### src/rtl/loader_pkg.sv
// Shared types and constants for the loader write path.
//   sched_state_e  : owner of the byte-wide memory port
//   BYTES_PER_WORD : bytes emitted per buffered bridge word
//   bridge_word_t  : one buffered bridge write {addr, data}
//   addr_in_window : true when an address lies inside the accepted window
package loader_pkg;

    typedef enum logic [1:0] {
        IDLE   = 2'd0,
        LOADER = 2'd1,
        CPU    = 2'd2
    } sched_state_e;

    localparam int BYTES_PER_WORD = 4;

    typedef struct packed {
        logic [31:0] addr;
        logic [31:0] data;
    } bridge_word_t;

    function automatic logic addr_in_window(input logic [31:0] addr, input logic [31:0] mask);
        return ((addr & ~mask) == 32'h0000_0000);
    endfunction

endpackage

### src/rtl/word_fifo.sv
// Synchronous show-ahead FIFO for buffered bridge words.
// Ports:
//   clk, reset      : clock and synchronous active-high reset
//   push, push_data : write an entry (ignored when full unless a pop happens in the same cycle)
//   pop             : consume the head entry (ignored when empty)
//   rd_data         : head entry, taken from storage flops, valid whenever empty is low
//   full, empty     : occupancy flags
module word_fifo
    import loader_pkg::*;
#(
    parameter int  DEPTH = 4,
    parameter type T     = bridge_word_t
) (
    input  logic clk,
    input  logic reset,
    input  logic push,
    input  T     push_data,
    input  logic pop,
    output T     rd_data,
    output logic full,
    output logic empty
);

    localparam int PTR_W = (DEPTH > 1) ? $clog2(DEPTH) : 1;
    localparam int CNT_W = PTR_W + 1;

    T                 mem_r [DEPTH];
    logic [PTR_W-1:0] wr_ptr_r;
    logic [PTR_W-1:0] rd_ptr_r;
    logic [CNT_W-1:0] count_r;
    logic             do_push_s;
    logic             do_pop_s;

    assign full      = (count_r == CNT_W'(DEPTH));
    assign empty     = (count_r == CNT_W'(0));
    assign do_pop_s  = pop && !empty;
    // A full FIFO still takes a push when the head leaves in the same cycle.
    assign do_push_s = push && (!full || do_pop_s);
    assign rd_data   = mem_r[rd_ptr_r];

    // Entry storage; contents are only observed through the occupancy-gated head.
    always_ff @(posedge clk) begin
        if (do_push_s) begin
            mem_r[wr_ptr_r] <= push_data;
        end
    end

    // Pointers and occupancy count; DEPTH is a power of two so pointers wrap naturally.
    always_ff @(posedge clk) begin
        if (reset) begin
            wr_ptr_r <= PTR_W'(0);
            rd_ptr_r <= PTR_W'(0);
            count_r  <= CNT_W'(0);
        end else begin
            if (do_push_s) begin
                wr_ptr_r <= wr_ptr_r + PTR_W'(1);
            end
            if (do_pop_s) begin
                rd_ptr_r <= rd_ptr_r + PTR_W'(1);
            end
            case ({do_push_s, do_pop_s})
                2'b10:   count_r <= count_r + CNT_W'(1);
                2'b01:   count_r <= count_r - CNT_W'(1);
                default: count_r <= count_r;
            endcase
        end
    end

endmodule

### src/rtl/bridge_byte_scheduler.sv
// Byte-wide memory write scheduler for the loader path.
// Bridge word writes are queued and emitted MSB-first as four byte writes;
// a CPU/debug byte requester shares the port, arbitrated round-robin at word boundaries.
// Ports:
//   clk, reset                               : clock, synchronous active-high reset
//   bridge_addr, bridge_wr_data, bridge_wr   : bridge word write (one-cycle strobe)
//   cpu_req, cpu_addr, cpu_data, cpu_grant   : CPU byte request / grant pulse
//   mem_address, mem_data, mem_wr, mem_ready : registered byte write port with backpressure
//   busy                                     : work queued or in flight
//   overflow                                 : sticky, a valid bridge word was dropped
module bridge_byte_scheduler
    import loader_pkg::*;
#(
    parameter logic [31:0] VALID_BITS = 32'hFFFF_FFFF,
    parameter int          FIFO_DEPTH = 4
) (
    input  logic        clk,
    input  logic        reset,
    input  logic [31:0] bridge_addr,
    input  logic [31:0] bridge_wr_data,
    input  logic        bridge_wr,
    input  logic        cpu_req,
    input  logic [31:0] cpu_addr,
    input  logic [7:0]  cpu_data,
    output logic        cpu_grant,
    output logic [31:0] mem_address,
    output logic [7:0]  mem_data,
    output logic        mem_wr,
    input  logic        mem_ready,
    output logic        busy,
    output logic        overflow
);

    localparam int         SHIFT_W   = 8 * (BYTES_PER_WORD - 1);
    localparam logic [1:0] LAST_LANE = 2'(BYTES_PER_WORD - 1);

    sched_state_e       state_r, state_nxt_s;
    sched_state_e       last_owner_r, last_owner_nxt_s;
    sched_state_e       pick_s;
    logic [1:0]         lane_r, lane_nxt_s;
    logic [SHIFT_W-1:0] shift_r, shift_nxt_s;
    logic [31:0]        mem_address_r, mem_address_nxt_s;
    logic [7:0]         mem_data_r, mem_data_nxt_s;
    logic               mem_wr_r, mem_wr_nxt_s;
    logic               overflow_r;

    bridge_word_t       push_word_s;
    bridge_word_t       head_word_s;
    logic               bridge_valid_s;
    logic               fifo_full_s;
    logic               fifo_empty_s;
    logic               pop_s;
    logic               decide_s;
    logic               cpu_pend_s;

    assign bridge_valid_s = bridge_wr && addr_in_window(bridge_addr, VALID_BITS);
    assign push_word_s    = '{addr: bridge_addr, data: bridge_wr_data};

    word_fifo #(
        .DEPTH (FIFO_DEPTH),
        .T     (bridge_word_t)
    ) u_fifo (
        .clk       (clk),
        .reset     (reset),
        .push      (bridge_valid_s),
        .push_data (push_word_s),
        .pop       (pop_s),
        .rd_data   (head_word_s),
        .full      (fifo_full_s),
        .empty     (fifo_empty_s)
    );

    // The CPU request is still high in the cycle its byte completes, so it is
    // not a candidate again until the requester has had a chance to drop it.
    assign cpu_pend_s = cpu_req && (state_r != CPU);

    // Decision point and round-robin choice between queued words and the CPU.
    always_comb begin
        decide_s = 1'b0;
        pick_s   = IDLE;
        case (state_r)
            IDLE:    decide_s = 1'b1;
            LOADER:  decide_s = mem_ready && (lane_r == LAST_LANE);
            CPU:     decide_s = mem_ready;
            default: decide_s = 1'b1;
        endcase
        if (!fifo_empty_s && cpu_pend_s) begin
            pick_s = (last_owner_r == CPU) ? LOADER : CPU;
        end else if (!fifo_empty_s) begin
            pick_s = LOADER;
        end else if (cpu_pend_s) begin
            pick_s = CPU;
        end else begin
            pick_s = IDLE;
        end
    end

    // Next-state and next-output logic; outputs hold unless a byte is accepted.
    always_comb begin
        state_nxt_s       = state_r;
        last_owner_nxt_s  = last_owner_r;
        lane_nxt_s        = lane_r;
        shift_nxt_s       = shift_r;
        mem_address_nxt_s = mem_address_r;
        mem_data_nxt_s    = mem_data_r;
        mem_wr_nxt_s      = mem_wr_r;
        pop_s             = 1'b0;
        if (decide_s) begin
            state_nxt_s = pick_s;
            case (pick_s)
                LOADER: begin
                    pop_s             = 1'b1;
                    last_owner_nxt_s  = LOADER;
                    lane_nxt_s        = 2'd0;
                    mem_address_nxt_s = head_word_s.addr;
                    mem_data_nxt_s    = head_word_s.data[31:24];
                    shift_nxt_s       = head_word_s.data[SHIFT_W-1:0];
                    mem_wr_nxt_s      = 1'b1;
                end
                CPU: begin
                    last_owner_nxt_s  = CPU;
                    mem_address_nxt_s = cpu_addr;
                    mem_data_nxt_s    = cpu_data;
                    mem_wr_nxt_s      = 1'b1;
                end
                default: begin
                    mem_wr_nxt_s = 1'b0;
                end
            endcase
        end else if ((state_r == LOADER) && mem_ready) begin
            // Address increments modulo 2^32, so words straddling the top wrap to zero.
            lane_nxt_s        = lane_r + 2'd1;
            mem_address_nxt_s = mem_address_r + 32'd1;
            mem_data_nxt_s    = shift_r[SHIFT_W-1 -: 8];
            shift_nxt_s       = {shift_r[SHIFT_W-9:0], 8'h00};
        end else begin
            mem_wr_nxt_s = mem_wr_r;
        end
    end

    // State, datapath and output registers.
    always_ff @(posedge clk) begin
        if (reset) begin
            state_r       <= IDLE;
            last_owner_r  <= CPU;
            lane_r        <= 2'd0;
            shift_r       <= SHIFT_W'(0);
            mem_address_r <= 32'h0000_0000;
            mem_data_r    <= 8'h00;
            mem_wr_r      <= 1'b0;
        end else begin
            state_r       <= state_nxt_s;
            last_owner_r  <= last_owner_nxt_s;
            lane_r        <= lane_nxt_s;
            shift_r       <= shift_nxt_s;
            mem_address_r <= mem_address_nxt_s;
            mem_data_r    <= mem_data_nxt_s;
            mem_wr_r      <= mem_wr_nxt_s;
        end
    end

    // Sticky drop flag: a valid word arrived while full with no pop to make room.
    always_ff @(posedge clk) begin
        if (reset) begin
            overflow_r <= 1'b0;
        end else begin
            overflow_r <= overflow_r | (bridge_valid_s && fifo_full_s && !pop_s);
        end
    end

    assign mem_address = mem_address_r;
    assign mem_data    = mem_data_r;
    assign mem_wr      = mem_wr_r;
    assign overflow    = overflow_r;
    assign cpu_grant   = (state_r == CPU) && mem_ready;
    assign busy        = !fifo_empty_s || (state_r != IDLE);

endmodule

### config.mk
export PLATFORM = asap7
export DESIGN_NAME = bridge_byte_scheduler
export DESIGN_NICKNAME = d
export VERILOG_FILES = /design/src/rtl/loader_pkg.sv /design/src/rtl/word_fifo.sv /design/src/rtl/bridge_byte_scheduler.sv
export SDC_FILE = /design/constraint.sdc
export NUM_CORES = 1
export LEC_CHECK = 0
export ABC_CLOCK_PERIOD_IN_PS = 370
export BUFFER_PORTS_ARGS = -buffer_cell BUFx2_ASAP7_75t_R
export CORE_MARGIN = 1.2
export CORE_UTILIZATION = 42
export CORNER = TC
export DETAILED_ROUTE_END_ITERATION = 10
export PLACE_DENSITY = 0.67
export SYNTH_ARGS = -nofsm -noshare
export SYNTH_HDL_FRONTEND = slang
export SYNTH_SLANG_ARGS = --single-unit
### constraint.sdc
# times in ps, capacitances in fF
create_clock -name clk -period 370 [get_ports clk]
set_input_delay 74 -clock clk [delete_from_list [all_inputs] [get_ports clk]]
set_output_delay 74 -clock clk [all_outputs]
set_load 2 [all_outputs]
**Word-level counts from Yosys, hierarchy flattened**

Memories as Yosys holds them, arrays and structs flattened. A register that Yosys moved wholly into a read port is not among the register bits.
Index checks and enable logic that the tools add are counted.

- RAM bits: 256
- Logic and storage cells: 80
- Output and inout port bits: 44
- Bits of input ports: 109
- Memories kept: 1
- Register bits after elaboration: 79

Memory list:

| name | words | width | read ports | clocked after Yosys merged registers in | wr ports | RTL line | RTL |
|---|---|---|---|---|---|---|---|
| u_fifo.mem_r | 4 | 64 | 1 | 1 | 1 | word_fifo.sv:27 | `T mem_r [DEPTH];` |

- Multiplexer cells: 26
- Eq/ne operators: 12
- Add/sub/neg operators: 6
- Bitwise logic cells: 1
- Reduce and logical (&&, ||, !) cells: 23

Operators with widths:

| kind | count |
|---|---|
| $mux 24 | 3 |
| $mux 32 | 2 |
| $pmux 32 s2 | 1 |
| $add 32x1->32 const B | 1 |
| $mux 2 | 9 |
| $mux 8 | 2 |
| $pmux 8 s2 | 1 |
| $eq 2x2->1 const B | 5 |
| $logic_and 1x1->1 | 9 |
| $reduce_bool 2->1 | 4 |
| $add 2x1->2 const B | 3 |
| $eq 2x1->1 const B | 3 |
| $pmux 3 s2 | 1 |
| $reduce_and 2->1 | 3 |
| $mux 1 | 5 |
| $pmux 2 s2 | 1 |
| $add 3x1->3 const B | 1 |
| $eq 3x3->1 const B | 1 |
| $logic_not 1->1 | 3 |
| $logic_not 3->1 | 1 |
| $ne 3x1->1 const B | 1 |
| $sub 3x1->3 const B | 1 |
| $logic_or 1x1->1 | 2 |
| $ne 2x1->1 const B | 1 |
| 4 further kinds | 4 |

**Depth between registers and ports, before layout**

Gate-level depths: netlist (run 1).

- Depth in word-level cells: 13
- Mapped depth: 10
- Gate-level depth less buffers: 6

**By module**

From an unflattened synthesis (run 1), not the netlist that was laid out.

- Cells, all modules: 2077
- Area, all modules: 256.171 um^2

By module, submodules not included:

| module | cells an instance | area an instance (um^2) | instances |
|---|---|---|---|
| word_fifo | 1482 | 185.851 | 1 |
| bridge_byte_scheduler | 595 | 70.319 | 1 |

**Worst setup path before layout (run 1)**

No wires, ideal clock.

- Path kind: reg2reg
- Start: reg state_r[1]
- End: reg u_fifo.wr_ptr_r[1]
- Period minus slack after synthesis: 328.5 ps
- Data required time: 351.9 ps
- Slack: 41.5 ps
- Arrival time: 310.4 ps
- Cell stages (with the launch flop): 8
- Library setup time: 18.1 ps
- Path through: DFFHQNx1 INVx1 AO211x2 AND4x2 OA211x2 BUFx2 BUFx2 OA21x2

- Cells in the longest elaborated chain, start to end: 11
- Elaborated cells between the ends (all ways): 15
- Classes of those cells: 4 x eq/ne; 6 x mux; 5 x reduce/logical

Ends and longest elaborated chain:

| element | RTL line | RTL |
|---|---|---|
| from (decl) | bridge_byte_scheduler.sv:37 | `sched_state_e state_r, state_nxt_s;` |
| from (signal assigned) | bridge_byte_scheduler.sv:152 | `state_r <= state_nxt_s;` |
| $ne 2x2->1 | bridge_byte_scheduler.sv:75 | `assign cpu_pend_s = cpu_req && (state_r != CPU);` |
| $logic_and 1x1->1 | bridge_byte_scheduler.sv:75 |  |
| $mux 2 | bridge_byte_scheduler.sv:91 | `end else if (cpu_pend_s) begin` |
| $mux 2 | bridge_byte_scheduler.sv:89 | `end else if (!fifo_empty_s) begin` |
| $mux 2 | bridge_byte_scheduler.sv:87 | `if (!fifo_empty_s && cpu_pend_s) begin` |
| $eq 2x1->1 | bridge_byte_scheduler.sv:110 | `case (pick_s)` |
| $mux 1 | bridge_byte_scheduler.sv:110 |  |
| $mux 1 (*) | bridge_byte_scheduler.sv:108 | `if (decide_s) begin` |
| $logic_and 1x1->1 (*) | word_fifo.sv:36 | `assign do_pop_s = pop && !empty;` |
| $logic_or 1x1->1 (*) | word_fifo.sv:38 | `assign do_push_s = push && (!full \|\| do_pop_s);` |
| $logic_and 1x1->1 (*) | word_fifo.sv:38 |  |
| to (signal assigned) | word_fifo.sv:56 | `wr_ptr_r <= wr_ptr_r + PTR_W'(1);` |
| to (decl) | word_fifo.sv:28 | `logic [PTR_W-1:0] wr_ptr_r;` |

Mark *: on every way between the ends. The rest lies on a longest branch, timed or not.
A chain may end at the register's enable or synchronous reset.

==> results.md, run 1 <==
* Largest family of logic cells by synthesized area: compound AO/OA/AOI/OAI gates
* Setup slack, reg-to-reg at 13 ps
* Post-Place Cells at around 2100
* Synth Flop Type: DFFHQNx1
* Clock Sink Count at 337
* Hold path depth at 2
* Peak VDD IR at 6.95 mV
* Routed len/inst at 2.39 um
* Non-Filler Instances at 2161
* Slew margin rel. at 58.9%
* Simple-gate share of the synthesized area at 21.2%
* Critical path's slowest cell: DFFHQNx3
* Share of synthesized registers carrying an async set or reset at 0%
* Placement Rows at 87
* Die Area at 678 sq um
* M3 Use GR at 16.0%
* Vias/cell at 7.66
* Synthesized instance count at around 1900
* Cell area power density at roughly 25000 mW/mm^2
* Crit Path Max Fanout at 62
* Die X at 26.0 um
* Finish-stage setup viols at 0
* Ant. Diodes at 0
* Reg clk slew, reported paths at 19 ps
* Max Freq at about 2800 MHz
* Final count of pins violating max slew at 0
* CTS Buf Count at 19
* Cts hold-fix bufs at 0
* Min Clock Period, post-route at 357 ps
* Post-synthesis compound-gate area fraction at ~28%
* CP dominant cell by count: OA211x2
* Clk buf depth at 3
* Pleak at roughly 0.21 uW
* Leading cell type in the layout, fill and taps excluded: DFFHQNx1
* Layout area overhead at 8.45%
* Slew @ Worst Pin at 132 ps
* M2 Use GR at 23.2%
* Grt ovf at 0
* M4 Use GR at ~2.2%
* Critical path capture point type: flop
* Initial drt markers at between 500 and 600
* Max-Cap Viols at 0
* Clock latency on the worst-skew pair at 89 ps
* Syn Area/Cell at approximately 0.12 sq um
* R2R cell count at 6
* CTS tree: built
* Io pins at 153
* Final wirelength at 5.17 mm
* # nets final at around 2100
* Vias in the first global route at 14500
* Yosys reg bits at 337
* Post-synthesis xor/xnor area fraction at 0.273%
* Clock Tree Root: BUFx8
* DPL Wire Length at between 3 and 4 mm
* Sequential fraction of the synthesis area at 41.8%
* Port-buffer cells at 152
* Worst min path class: in -> reg
* Global-route wire length before repair at 7.79 mm
* Synth Net Count at 2004
* Post-synth cell types at 33
* Yosys warns at 1
* Adder-cell area share of the yosys netlist at 0%
* Setup_tns at 0 ps
* TritonRoute pass-1 iters at 4
* Initial core utilization at 42.4%
* Pin count of the biggest net entering global routing at 73
* Gr usage total at under 10%
* Post-cts resize count at 0
* Status: finished clean
* Die Span Y at 26.0 um
* Critical path startpoint category: flop
* Busiest layer in global routing: M2
* Layout cell share with drive strength beyond 1 at between 20% and 30%
* Cell area after synthesis at between 200 and 250 sq um
* CP cell instances: BUFx10 > OA211x2 > AO221x1 > OA211x2 > AO221x1 > OA211x2
* Delay of the slowest critical-path stage at about 78 ps
* WS Path Type: reg -> reg
* Final ANT Viol Nets at 0
* Commonest non-fill, non-tap cells in the layout: DFFHQNx1, AO21x1, NOR2x1
* Clk_skew at approximately 9.6 ps
* Htree depth at 1
* DRC viols at 0
* Util after Layout at 45.9%
* Worst Path Arrival at 435 ps
* Vias at roughly 17000
* Core footprint at about 550 sq um
* Routability cong. at about 0.57
* Critical Path RT at 449 ps
* Final Hold Fails at 0
* Final period utilization at 96.5%
* Post-CTS Setup Inserts at 0
* Unrepaired setup endpoints after global routing: false
## area by class of cell
| type | instances | area (sq um) |
|---|---|---|
| Clock buffer | 28 | 6.94 |
| Clock inverter | 5 | 0.496 |
| Fill cell | 2793 | 300 |
| Inverter | 212 | 9.30 |
| Multi-Input combinational cell | 1195 | 116 |
| Sequential cell | 337 | 98.3 |
| Tap cell | 174 | 5.07 |
| Timing Repair Buffer | 210 | 18.8 |
## critical path, delay by kind of cell, from the launching register on
kind	cells	cell delay, ps
AOI/OAI and AO/OA	5	202
buffers and inverters	1	41
DFF	1	78
## registers in the layout, summed over array words and instances (netlist names), 3 cells and up, named ones only
signal / cells
u_fifo.mem_r: 256
mem_address: 32
shift_r: 24
mem_data: 8
u_fifo.count_r: 3
## through the flow
stage / total power (uW) / instance area [sq um] / hold WS (ps) / worst slack, ps
floorplan: 5070 / 235 / 59.0 / 41.5
global placement: 5500 / 247 / 62.7 / 29.2
detailed placement: 5530 / 247 / 62.8 / 25.5
CTS: 6290 / 255 / 6.33 / 30.5
global route: 6500 / 255 / 4.93 / 5.92
finish: 6280 / 255 / 10.1 / 13.1
## kinds of logic after synthesis
kind of cell,Yosys count
xor gates and xnor gates,4
AOI/OAI and AO/OA,629
and+or+nand+nor,562
DFF,337
buffers and inverters,363
## worst paths after layout
| path | startpoint | end |
|---|---|---|
| max | flop | mem_data[3]$_SDFFE_PP0P_ |
| min | bridge_addr[9] | u_fifo.mem_r[2][41]$_DFFE_PP_ |
| max reg2reg | flop | mem_data[3]$_SDFFE_PP0P_ |
| min reg2reg | mem_address[17]$_SDFFE_PP0P_ | mem_address[17]$_SDFFE_PP0P_ |
## where the power goes
group / internal, uW / switching, uW
clock: 396 / 379
sequential: 2070 / 391
combinational: 1620 / 1420
## synthesized netlist by cell type (2+ instances only)
cell,instances,share of area [%]
AND2x2,13,0.48
AND3x1,43,1.6
AND4x1,2,0.087
AO21x1,298,11
AO221x1,31,1.9
AO32x1,24,1.2
AOI211x1,4,0.30
AOI21x1,5,0.25
AOI221x1,2,0.17
BUFx2,117,3.6
BUFx3,33,1.2
DFFHQNx1,337,42
INVx1,212,3.9
NAND2x1,125,4.7
NAND3x1,2,0.14
NOR2x1,287,11
OA211x2,175,8.7
OA21x2,71,3.1
OA22x2,3,0.19
OA31x2,2,0.19
OAI21x1,13,0.65
OR2x2,11,0.41
OR3x1,61,2.3
OR4x1,10,0.43
OR5x1,4,0.20
XNOR2x2,3,0.20
## metal layers
metal | vias up | wire (um)
M5 | 2 | 148
M1 | 6568 | -
M7 | - | 0
M3 | 891 | 2210
M2 | 8968 | 2250
M4 | 115 | 557
M6 | 0 | 0
(Power assumes the default switching activity.)
==> run 2, diff against run 1 <==
--- a/config.mk
+++ b/config.mk
@@ -6,12 +6,12 @@
 export NUM_CORES = 1
 export LEC_CHECK = 0
 export ABC_CLOCK_PERIOD_IN_PS = 370
-export BUFFER_PORTS_ARGS = -buffer_cell BUFx2_ASAP7_75t_R
 export CORE_MARGIN = 1.2
 export CORE_UTILIZATION = 42
 export CORNER = TC
 export DETAILED_ROUTE_END_ITERATION = 10
-export PLACE_DENSITY = 0.67
+export DONT_BUFFER_PORTS = 1
+export PLACE_DENSITY = 0.65
 export SYNTH_ARGS = -nofsm -noshare
 export SYNTH_HDL_FRONTEND = slang
 export SYNTH_SLANG_ARGS = --single-unit
==> results.md, run 2 (same netlist as run 1, synthesis figures left out) <==
* CP dominant cell by count: NOR2x1 (was OA211x2)
* Crit Reg-Reg Endpoint: u_fifo.mem_r[0][2]$_DFFE_PP_ (was mem_data[3]$_SDFFE_PP0P_)
* CTS tree: built (unchanged)
* Final count of pins violating max slew at 0 (unchanged)
* Crit Path Max Fanout at 72 (was 62)
* Vias at 16100 (was 16500)
* Peak VDD IR at 6.90 mV (was 6.95 mV)
* Critical path startpoint: lane_r[1]$_SDFFE_PP0P_
* Setup ws final at 5.36 ps (was 13.1 ps)
* Leading cell type in the layout, fill and taps excluded: DFFHQNx1 (unchanged)
* Gr usage total at 8.85% (was 8.83%)
* DPL Wire Length at 3.55 mm (was 3.61 mm)
* DRC viols at 0 (unchanged)
* Placed cell area at 235 sq um (was 247 sq um)
* Max Freq at 2740 MHz (was 2800 MHz)
* R2R cell count at 7 (was 6)
* Critical path's slowest cell: DFFHQNx1 (was DFFHQNx3)
* Pleak at 0.204 uW (was 0.211 uW)
* Die Area at 678 sq um (unchanged)
* Clk buf depth at 3 (unchanged)
* Status: finished clean (unchanged)
* Final wirelength at 5.14 mm (was 5.17 mm)
* Ant. Diodes at 0 (unchanged)
* Layout area overhead at 5.69% (was 8.45%)
* Clk_skew at 10.0 ps (was 9.64 ps)
* # nets final at 1996 (was 2084)
* Clock Sink Count at 337 (unchanged)
* Setup_tns at 0 ps (unchanged)
* Grt ovf at 0 (unchanged)
* WS Path Type: reg -> reg (unchanged)
* Pre-CTS setup slack at 27.1 ps (was 25.5 ps)
* Routed len/inst at 2.48 um (was 2.39 um)
* CTS Buf Count at 19 (unchanged)
* Initial core utilization at 42.4% (unchanged)
* Critical path capture point type: flop (unchanged)
* Reg2reg start: lane_r[1]$_SDFFE_PP0P_
* Vias/cell at 7.74 (was 7.66)
* Cell area power density at 25100 mW/mm^2 (was 24700 mW/mm^2)
* Overall power at 6240 uW (was 6280 uW)
* Largest register by flop count: u_fifo.mem_r (unchanged)
* Hold path depth at 2 (unchanged)
* Post-route cell area at 248 sq um (was 255 sq um)
* Pin count of the biggest net entering global routing at 73 (unchanged)
* Layout cell share with drive strength beyond 1 at 23.4% (was 26.6%)
* Filler instances at 2723 (was 2793)
* Unrepaired setup endpoints after global routing: false (unchanged)
* Port-buffer cells at 0 (was 152)
* Die X at 26.0 um (unchanged)
* Final period utilization at 98.6% (was 96.5%)
* Util after Layout at 44.8% (was 45.9%)
* CP cell instances: NOR2x1 > AO211x2 > AND4x2 > OA211x2 > BUFx24 > NOR2x1 > AO21x1 (was BUFx10 > OA211x2 > AO221x1 > OA211x2 > AO221x1 > OA211x2)
* Routability cong. at 0.577 (was 0.568)
* Critical path startpoint category: flop (unchanged)
* Max FFs per register at 256 (unchanged)
* Min Clock Period, post-route at 365 ps (was 357 ps)
* Reg clk slew, reported paths at 19 ps (about the same)
* Initial drt markers at 489 (was 527)
* Delay of the slowest critical-path stage at 65 ps (was 78 ps)
* Final Hold Fails at 0 (unchanged)
* Slew @ Worst Pin at 176 ps (was 132 ps)
* Io pins at 153 (unchanged)
* Worst min path class: in -> reg (unchanged)
* Die Span Y at 26.0 um (unchanged)
* Htree depth at 1 (unchanged)
* Final ANT Viol Nets at 0 (unchanged)
* Commonest non-fill, non-tap cells in the layout: DFFHQNx1, AO21x1, NOR2x1 (unchanged)
* Slew margin rel. at 44.9% (was 58.9%)
* TritonRoute pass-1 iters at 4 (unchanged)
* Clock Tree Root: BUFx8 (unchanged)
* Finish-stage setup viols at 0 (unchanged)
* Global-route wire length before repair at 7.74 mm (was 7.79 mm)
* Core footprint at 554 sq um (unchanged)
* Worst Path Arrival at 445 ps (was 435 ps)
* Setup slack, reg-to-reg at 5 ps (was 13 ps)
* Placement Rows at 87 (unchanged)
* CP Capture Point: u_fifo.mem_r[0][2]$_DFFE_PP_ (was mem_data[3]$_SDFFE_PP0P_)
* Critical Path RT at 451 ps (was 449 ps)
* Max-Cap Viols at 0 (unchanged)
* Clock latency on the worst-skew pair at 92 ps (was 89 ps)
* Vias in the first global route at 13900 (was 14500)
==> run 2: cell count changes in the layout (fill, tap and decap cells not counted) <==
cell	before	now
BUFx2	156	70
BUFx4f	3	2
INVx2	2	3
BUFx10	3	7
INVx8	0	1
BUFx24	5	4
BUFx6f	18	14
INVx3	1	2
INVx1	210	209
BUFx3	34	36
DFFHQNx1	336	335
INVx5	3	0
DFFHQNx2	0	1
==> run 2: final cells by class <==
type / instances / area (sq um) / share of cell area, %
Multi-Input combinational cell: 1195 / 116 / 46.6
Clock inverter: 4 / 0.408 / 0.164
Inverter: 212 / 9.32 / 3.75
Tap cell: 174 / 5.07 / 2.04
Sequential cell: 337 / 98.3 / 39.6
Clock buffer: 30 / 7.54 / 3.04
Timing Repair Buffer: 122 / 11.8 / 4.76
==> run 2: power breakdown <==
part	internal, uW	total (uW)	switching (uW)
clock	430	809	378
sequential	2070	2460	392
combinational	1570	2970	1400
==> run 2: how the worst min path moves through the flow <==
stage                                  from                       endpoint  slack [ps]
2_1_floorplan  mem_address[17]$_SDFFE_PP0P_   mem_address[17]$_SDFFE_PP0P_          59
5_1_grt                      bridge_addr[6]  u_fifo.mem_r[1][38]$_DFFE_PP_           4
3_5_place_dp   mem_address[17]$_SDFFE_PP0P_   mem_address[17]$_SDFFE_PP0P_          61
6_report                     bridge_addr[5]  u_fifo.mem_r[3][37]$_DFFE_PP_           9
4_1_cts                      bridge_addr[5]  u_fifo.mem_r[3][37]$_DFFE_PP_           5
3_3_place_gp   mem_address[17]$_SDFFE_PP0P_   mem_address[17]$_SDFFE_PP0P_          60
==> run 2: metal layers <==
layer,part of all wire [%],wire length [um],global-route usage [%]
M7,0,0,0
M6,0,0,0
M5,2.9,148,1.82
M4,11,582,2.41
M3,42,2170,15.8
M2,44,2240,23.4
==> run 2: what timing repair did <==
item	in CTS	in global routing
setup endpoints to repair	0	25
resized for setup	0	1
endpoints found under the hold margin	264	0
setup buffers	0	2
hold buffers	65	0
==> run 2: metrics by stage <==
step	hold WS (ps)	cells
CTS	5.14	2072
global route	4.12	2074
global placement	60.4	1973
floorplan	59.0	1895
finish	8.75	2074
detailed placement	60.5	1973
==> run 2: critical path: cells and delay by family (launching register included) <==
kind / cells / cell delay [ps]
DFF: 1 / 65
and+or+nand+nor: 3 / 97
buffers and inverters: 1 / 35
AOI/OAI and AO/OA: 3 / 108
==> run 3, diff against run 2 <==
--- a/config.mk
+++ b/config.mk
@@ -11,6 +11,7 @@
 export CORNER = TC
 export DETAILED_ROUTE_END_ITERATION = 10
 export DONT_BUFFER_PORTS = 1
+export MAX_ROUTING_LAYER = M5
 export PLACE_DENSITY = 0.65
 export SYNTH_ARGS = -nofsm -noshare
 export SYNTH_HDL_FRONTEND = slang
==> results.md, run 3 (same netlist as run 1, synthesis figures left out) <==
* Initial core utilization at 42.4% (unchanged)
* Largest delay share family, worst path: compound AO/OA/AOI/OAI gates (unchanged)
* Final period utilization at 98.8% (was 98.6%)
* TritonRoute pass-1 iters at 4 (unchanged)
* Leading cell type in the layout, fill and taps excluded: DFFHQNx1 (unchanged)
* Port-buffer cells at 0 (unchanged)
* Finish-stage setup viols at 0 (unchanged)
* Pin count of the biggest net entering global routing at 104 (was 73)
* Final count of pins violating max slew at 0 (unchanged)
* Critical path capture point type: flop (unchanged)
* Die Area at 678 sq um (unchanged)
* Placement Rows at 87 (unchanged)
* Htree depth at 1 (unchanged)
* Vias/cell at 7.74 (about the same)
* Sw Pwr at 2190 uW (was 2170 uW)
* Clock Tree Root: BUFx8 (unchanged)
* Pre-CTS setup slack at 24.7 ps (was 27.1 ps)
* WS Path Type: reg -> reg (unchanged)
* Global-route wire length before repair at 7.69 mm (was 7.74 mm)
* Critical Path RT at 450 ps (was 451 ps)
* Slew @ Worst Pin at 164 ps (was 176 ps)
* DPL Wire Length at 3.53 mm (was 3.55 mm)
* Clk buf depth at 3 (unchanged)
* Reg clk slew, reported paths at 20 ps (was 19 ps)
* Filler instances at 2755 (was 2723)
* DRC viols at 0 (unchanged)
* Non-Filler Instances at 2068 (was 2074)
* CP dominant cell by count: NOR2x1 (unchanged)
* Delay of the slowest critical-path stage at 68 ps (was 65 ps)
* Critical path startpoint category: flop (unchanged)
* Worst Path Arrival at 446 ps (was 445 ps)
* Max-Cap Viols at 0 (unchanged)
* Final Hold Fails at 0 (unchanged)
* Commonest non-fill, non-tap cells in the layout: DFFHQNx1, AO21x1, NOR2x1 (unchanged)
* Pleak at 0.202 uW (was 0.204 uW)
* Post-Place Cells at 1968 (was 1973)
* Core footprint at 554 sq um (unchanged)
* Vias in the first global route at 13800 (was 13900)
* Max FFs per register at 256 (unchanged)
* Die X at 26.0 um (unchanged)
* Grt ovf at 0 (unchanged)
* Max Freq at 2740 MHz (about the same)
* Status: finished clean (unchanged)
* Slew margin rel. at 48.7% (was 44.9%)
* Worst min path class: in -> reg (unchanged)
* Cell area power density at 25200 mW/mm^2 (was 25100 mW/mm^2)
* Vias at 16000 (was 16100)
* Final ANT Viol Nets at 0 (unchanged)
* CTS Buf Count at 19 (unchanged)
* Gr usage total at 11.4% (was 8.85%)
* Pint at 4050 uW (was 4070 uW)
* Clock group share of total power at 13.1% (was 13.0%)
* Sw frac at 35.1% (was 34.7%)
* Routed len/inst at 2.48 um (about the same)
* M3 Use GR at 15.4% (was 15.8%)
* Clock Sink Count at 337 (unchanged)
* Setup_tns at 0 ps (unchanged)
* Layout area overhead at 5.59% (was 5.69%)
* CP cell instances: NOR2x1 > AO211x2 > AND4x2 > OA211x2 > BUFx10 > NOR2x1 > AO21x1 (was NOR2x1 > AO211x2 > AND4x2 > OA211x2 > BUFx24 > NOR2x1 > AO21x1)
* Buf+Inv Stages, Crit Path at 1 (unchanged)
* Peak VDD IR at 6.95 mV (was 6.90 mV)
* Initial drt markers at 431 (was 489)
* CTS tree: built (unchanged)
* Comb power frac at 47.5% (was 47.6%)
* Clk_skew at 9.97 ps (was 10.0 ps)
* Final wirelength at 5.12 mm (was 5.14 mm)
* Clock latency on the worst-skew pair at 92 ps (about the same)
* Die Span Y at 26.0 um (unchanged)
* Setup ws final at 4.51 ps (was 5.36 ps)
* # nets final at 1990 (was 1996)
* Crit Path Max Fanout at 55 (was 72)
* Largest register by flop count: u_fifo.mem_r (unchanged)
* Busiest layer in global routing: M2 (unchanged)
* M2 Use GR at 23.4% (about the same)
* Critical path's slowest cell: DFFHQNx1 (unchanged)
* Routability cong. at 0.641 (was 0.577)
* Ant. Diodes at 0 (unchanged)
* Sequential share of power at 39.4% (was 39.5%)
* Min Clock Period, post-route at 365 ps (about the same)
* Layout cell share with drive strength beyond 1 at 23.2% (was 23.4%)
* M4 Use GR at 2.66% (was 2.41%)
* Overall power at 6240 uW (about the same)
* Io pins at 153 (unchanged)
## run 3: cell type report
cell class	count	area (sq um)	share of cell area [%]
Sequential cell	337	98.3	39.6
Multi-Input combinational cell	1195	116	46.7
Timing Repair Buffer	116	10.9	4.42
Tap cell	174	5.07	2.05
Clock buffer	25	7.17	2.89
Inverter	212	9.32	3.76
Clock inverter	9	1.28	0.517
## run 3: path summary, 6_finish.rpt
check,start,end,slack (ps),depth (start not counted)
hold / removal,bridge_addr[13],u_fifo.mem_r[3][45]$_DFFE_PP_,6,2
setup reg to reg,lane_r[0]$_SDFFE_PP0P_,u_fifo.mem_r[1][25]$_DFFE_PP_,5,7
setup / recovery,lane_r[0]$_SDFFE_PP0P_,u_fifo.mem_r[1][25]$_DFFE_PP_,5,7
hold reg to reg,mem_address[17]$_SDFFE_PP0P_,mem_address[17]$_SDFFE_PP0P_,61,1
## run 3: power by group through the flow
stage	clock [uW]	sequential (uW)	combinational (uW)
2_1_floorplan	0	2470	2610
3_3_place_gp	0	2500	2890
3_5_place_dp	0	2500	2920
4_1_cts	828	2460	2950
5_1_grt	856	2490	3110
6_report	817	2460	2960
## run 3: timing repair
action	4_1_cts	5_1_grt
setup buffers	0	1
endpoints found under the setup margin	0	30
hold buffers	65	0
endpoints found under the hold margin	264	0
gates resized for setup	0	3
## run 3: layer usage
metal	wire, um	vias to the layer above
M1	-	6381
M2	2240	8659
M3	2130	836
M4	589	138
M5	161	0
M6	0	0
M7	0	-
## run 3: per-stage QoR
| step | cell area (sq um) | util, % | hold slack, ps |
|---|---|---|---|
| after CTS | 248 | 44.7 | 4.07 |
| after global placement | 235 | 42.3 | 60.0 |
| after floorplan | 235 | - | 59.0 |
| after global routing | 248 | 44.7 | 3.73 |
| after detailed placement | 235 | 42.3 | 60.7 |
| final | 248 | 44.7 | 6.34 |
## run 3: worst register-to-register path, delay by kind of cell (launching register included)
kind | cells | stage delay (ps)
simple gates | 3 | 148
flops | 1 | 68
buf+inv | 1 | 32
compound gates | 3 | 107
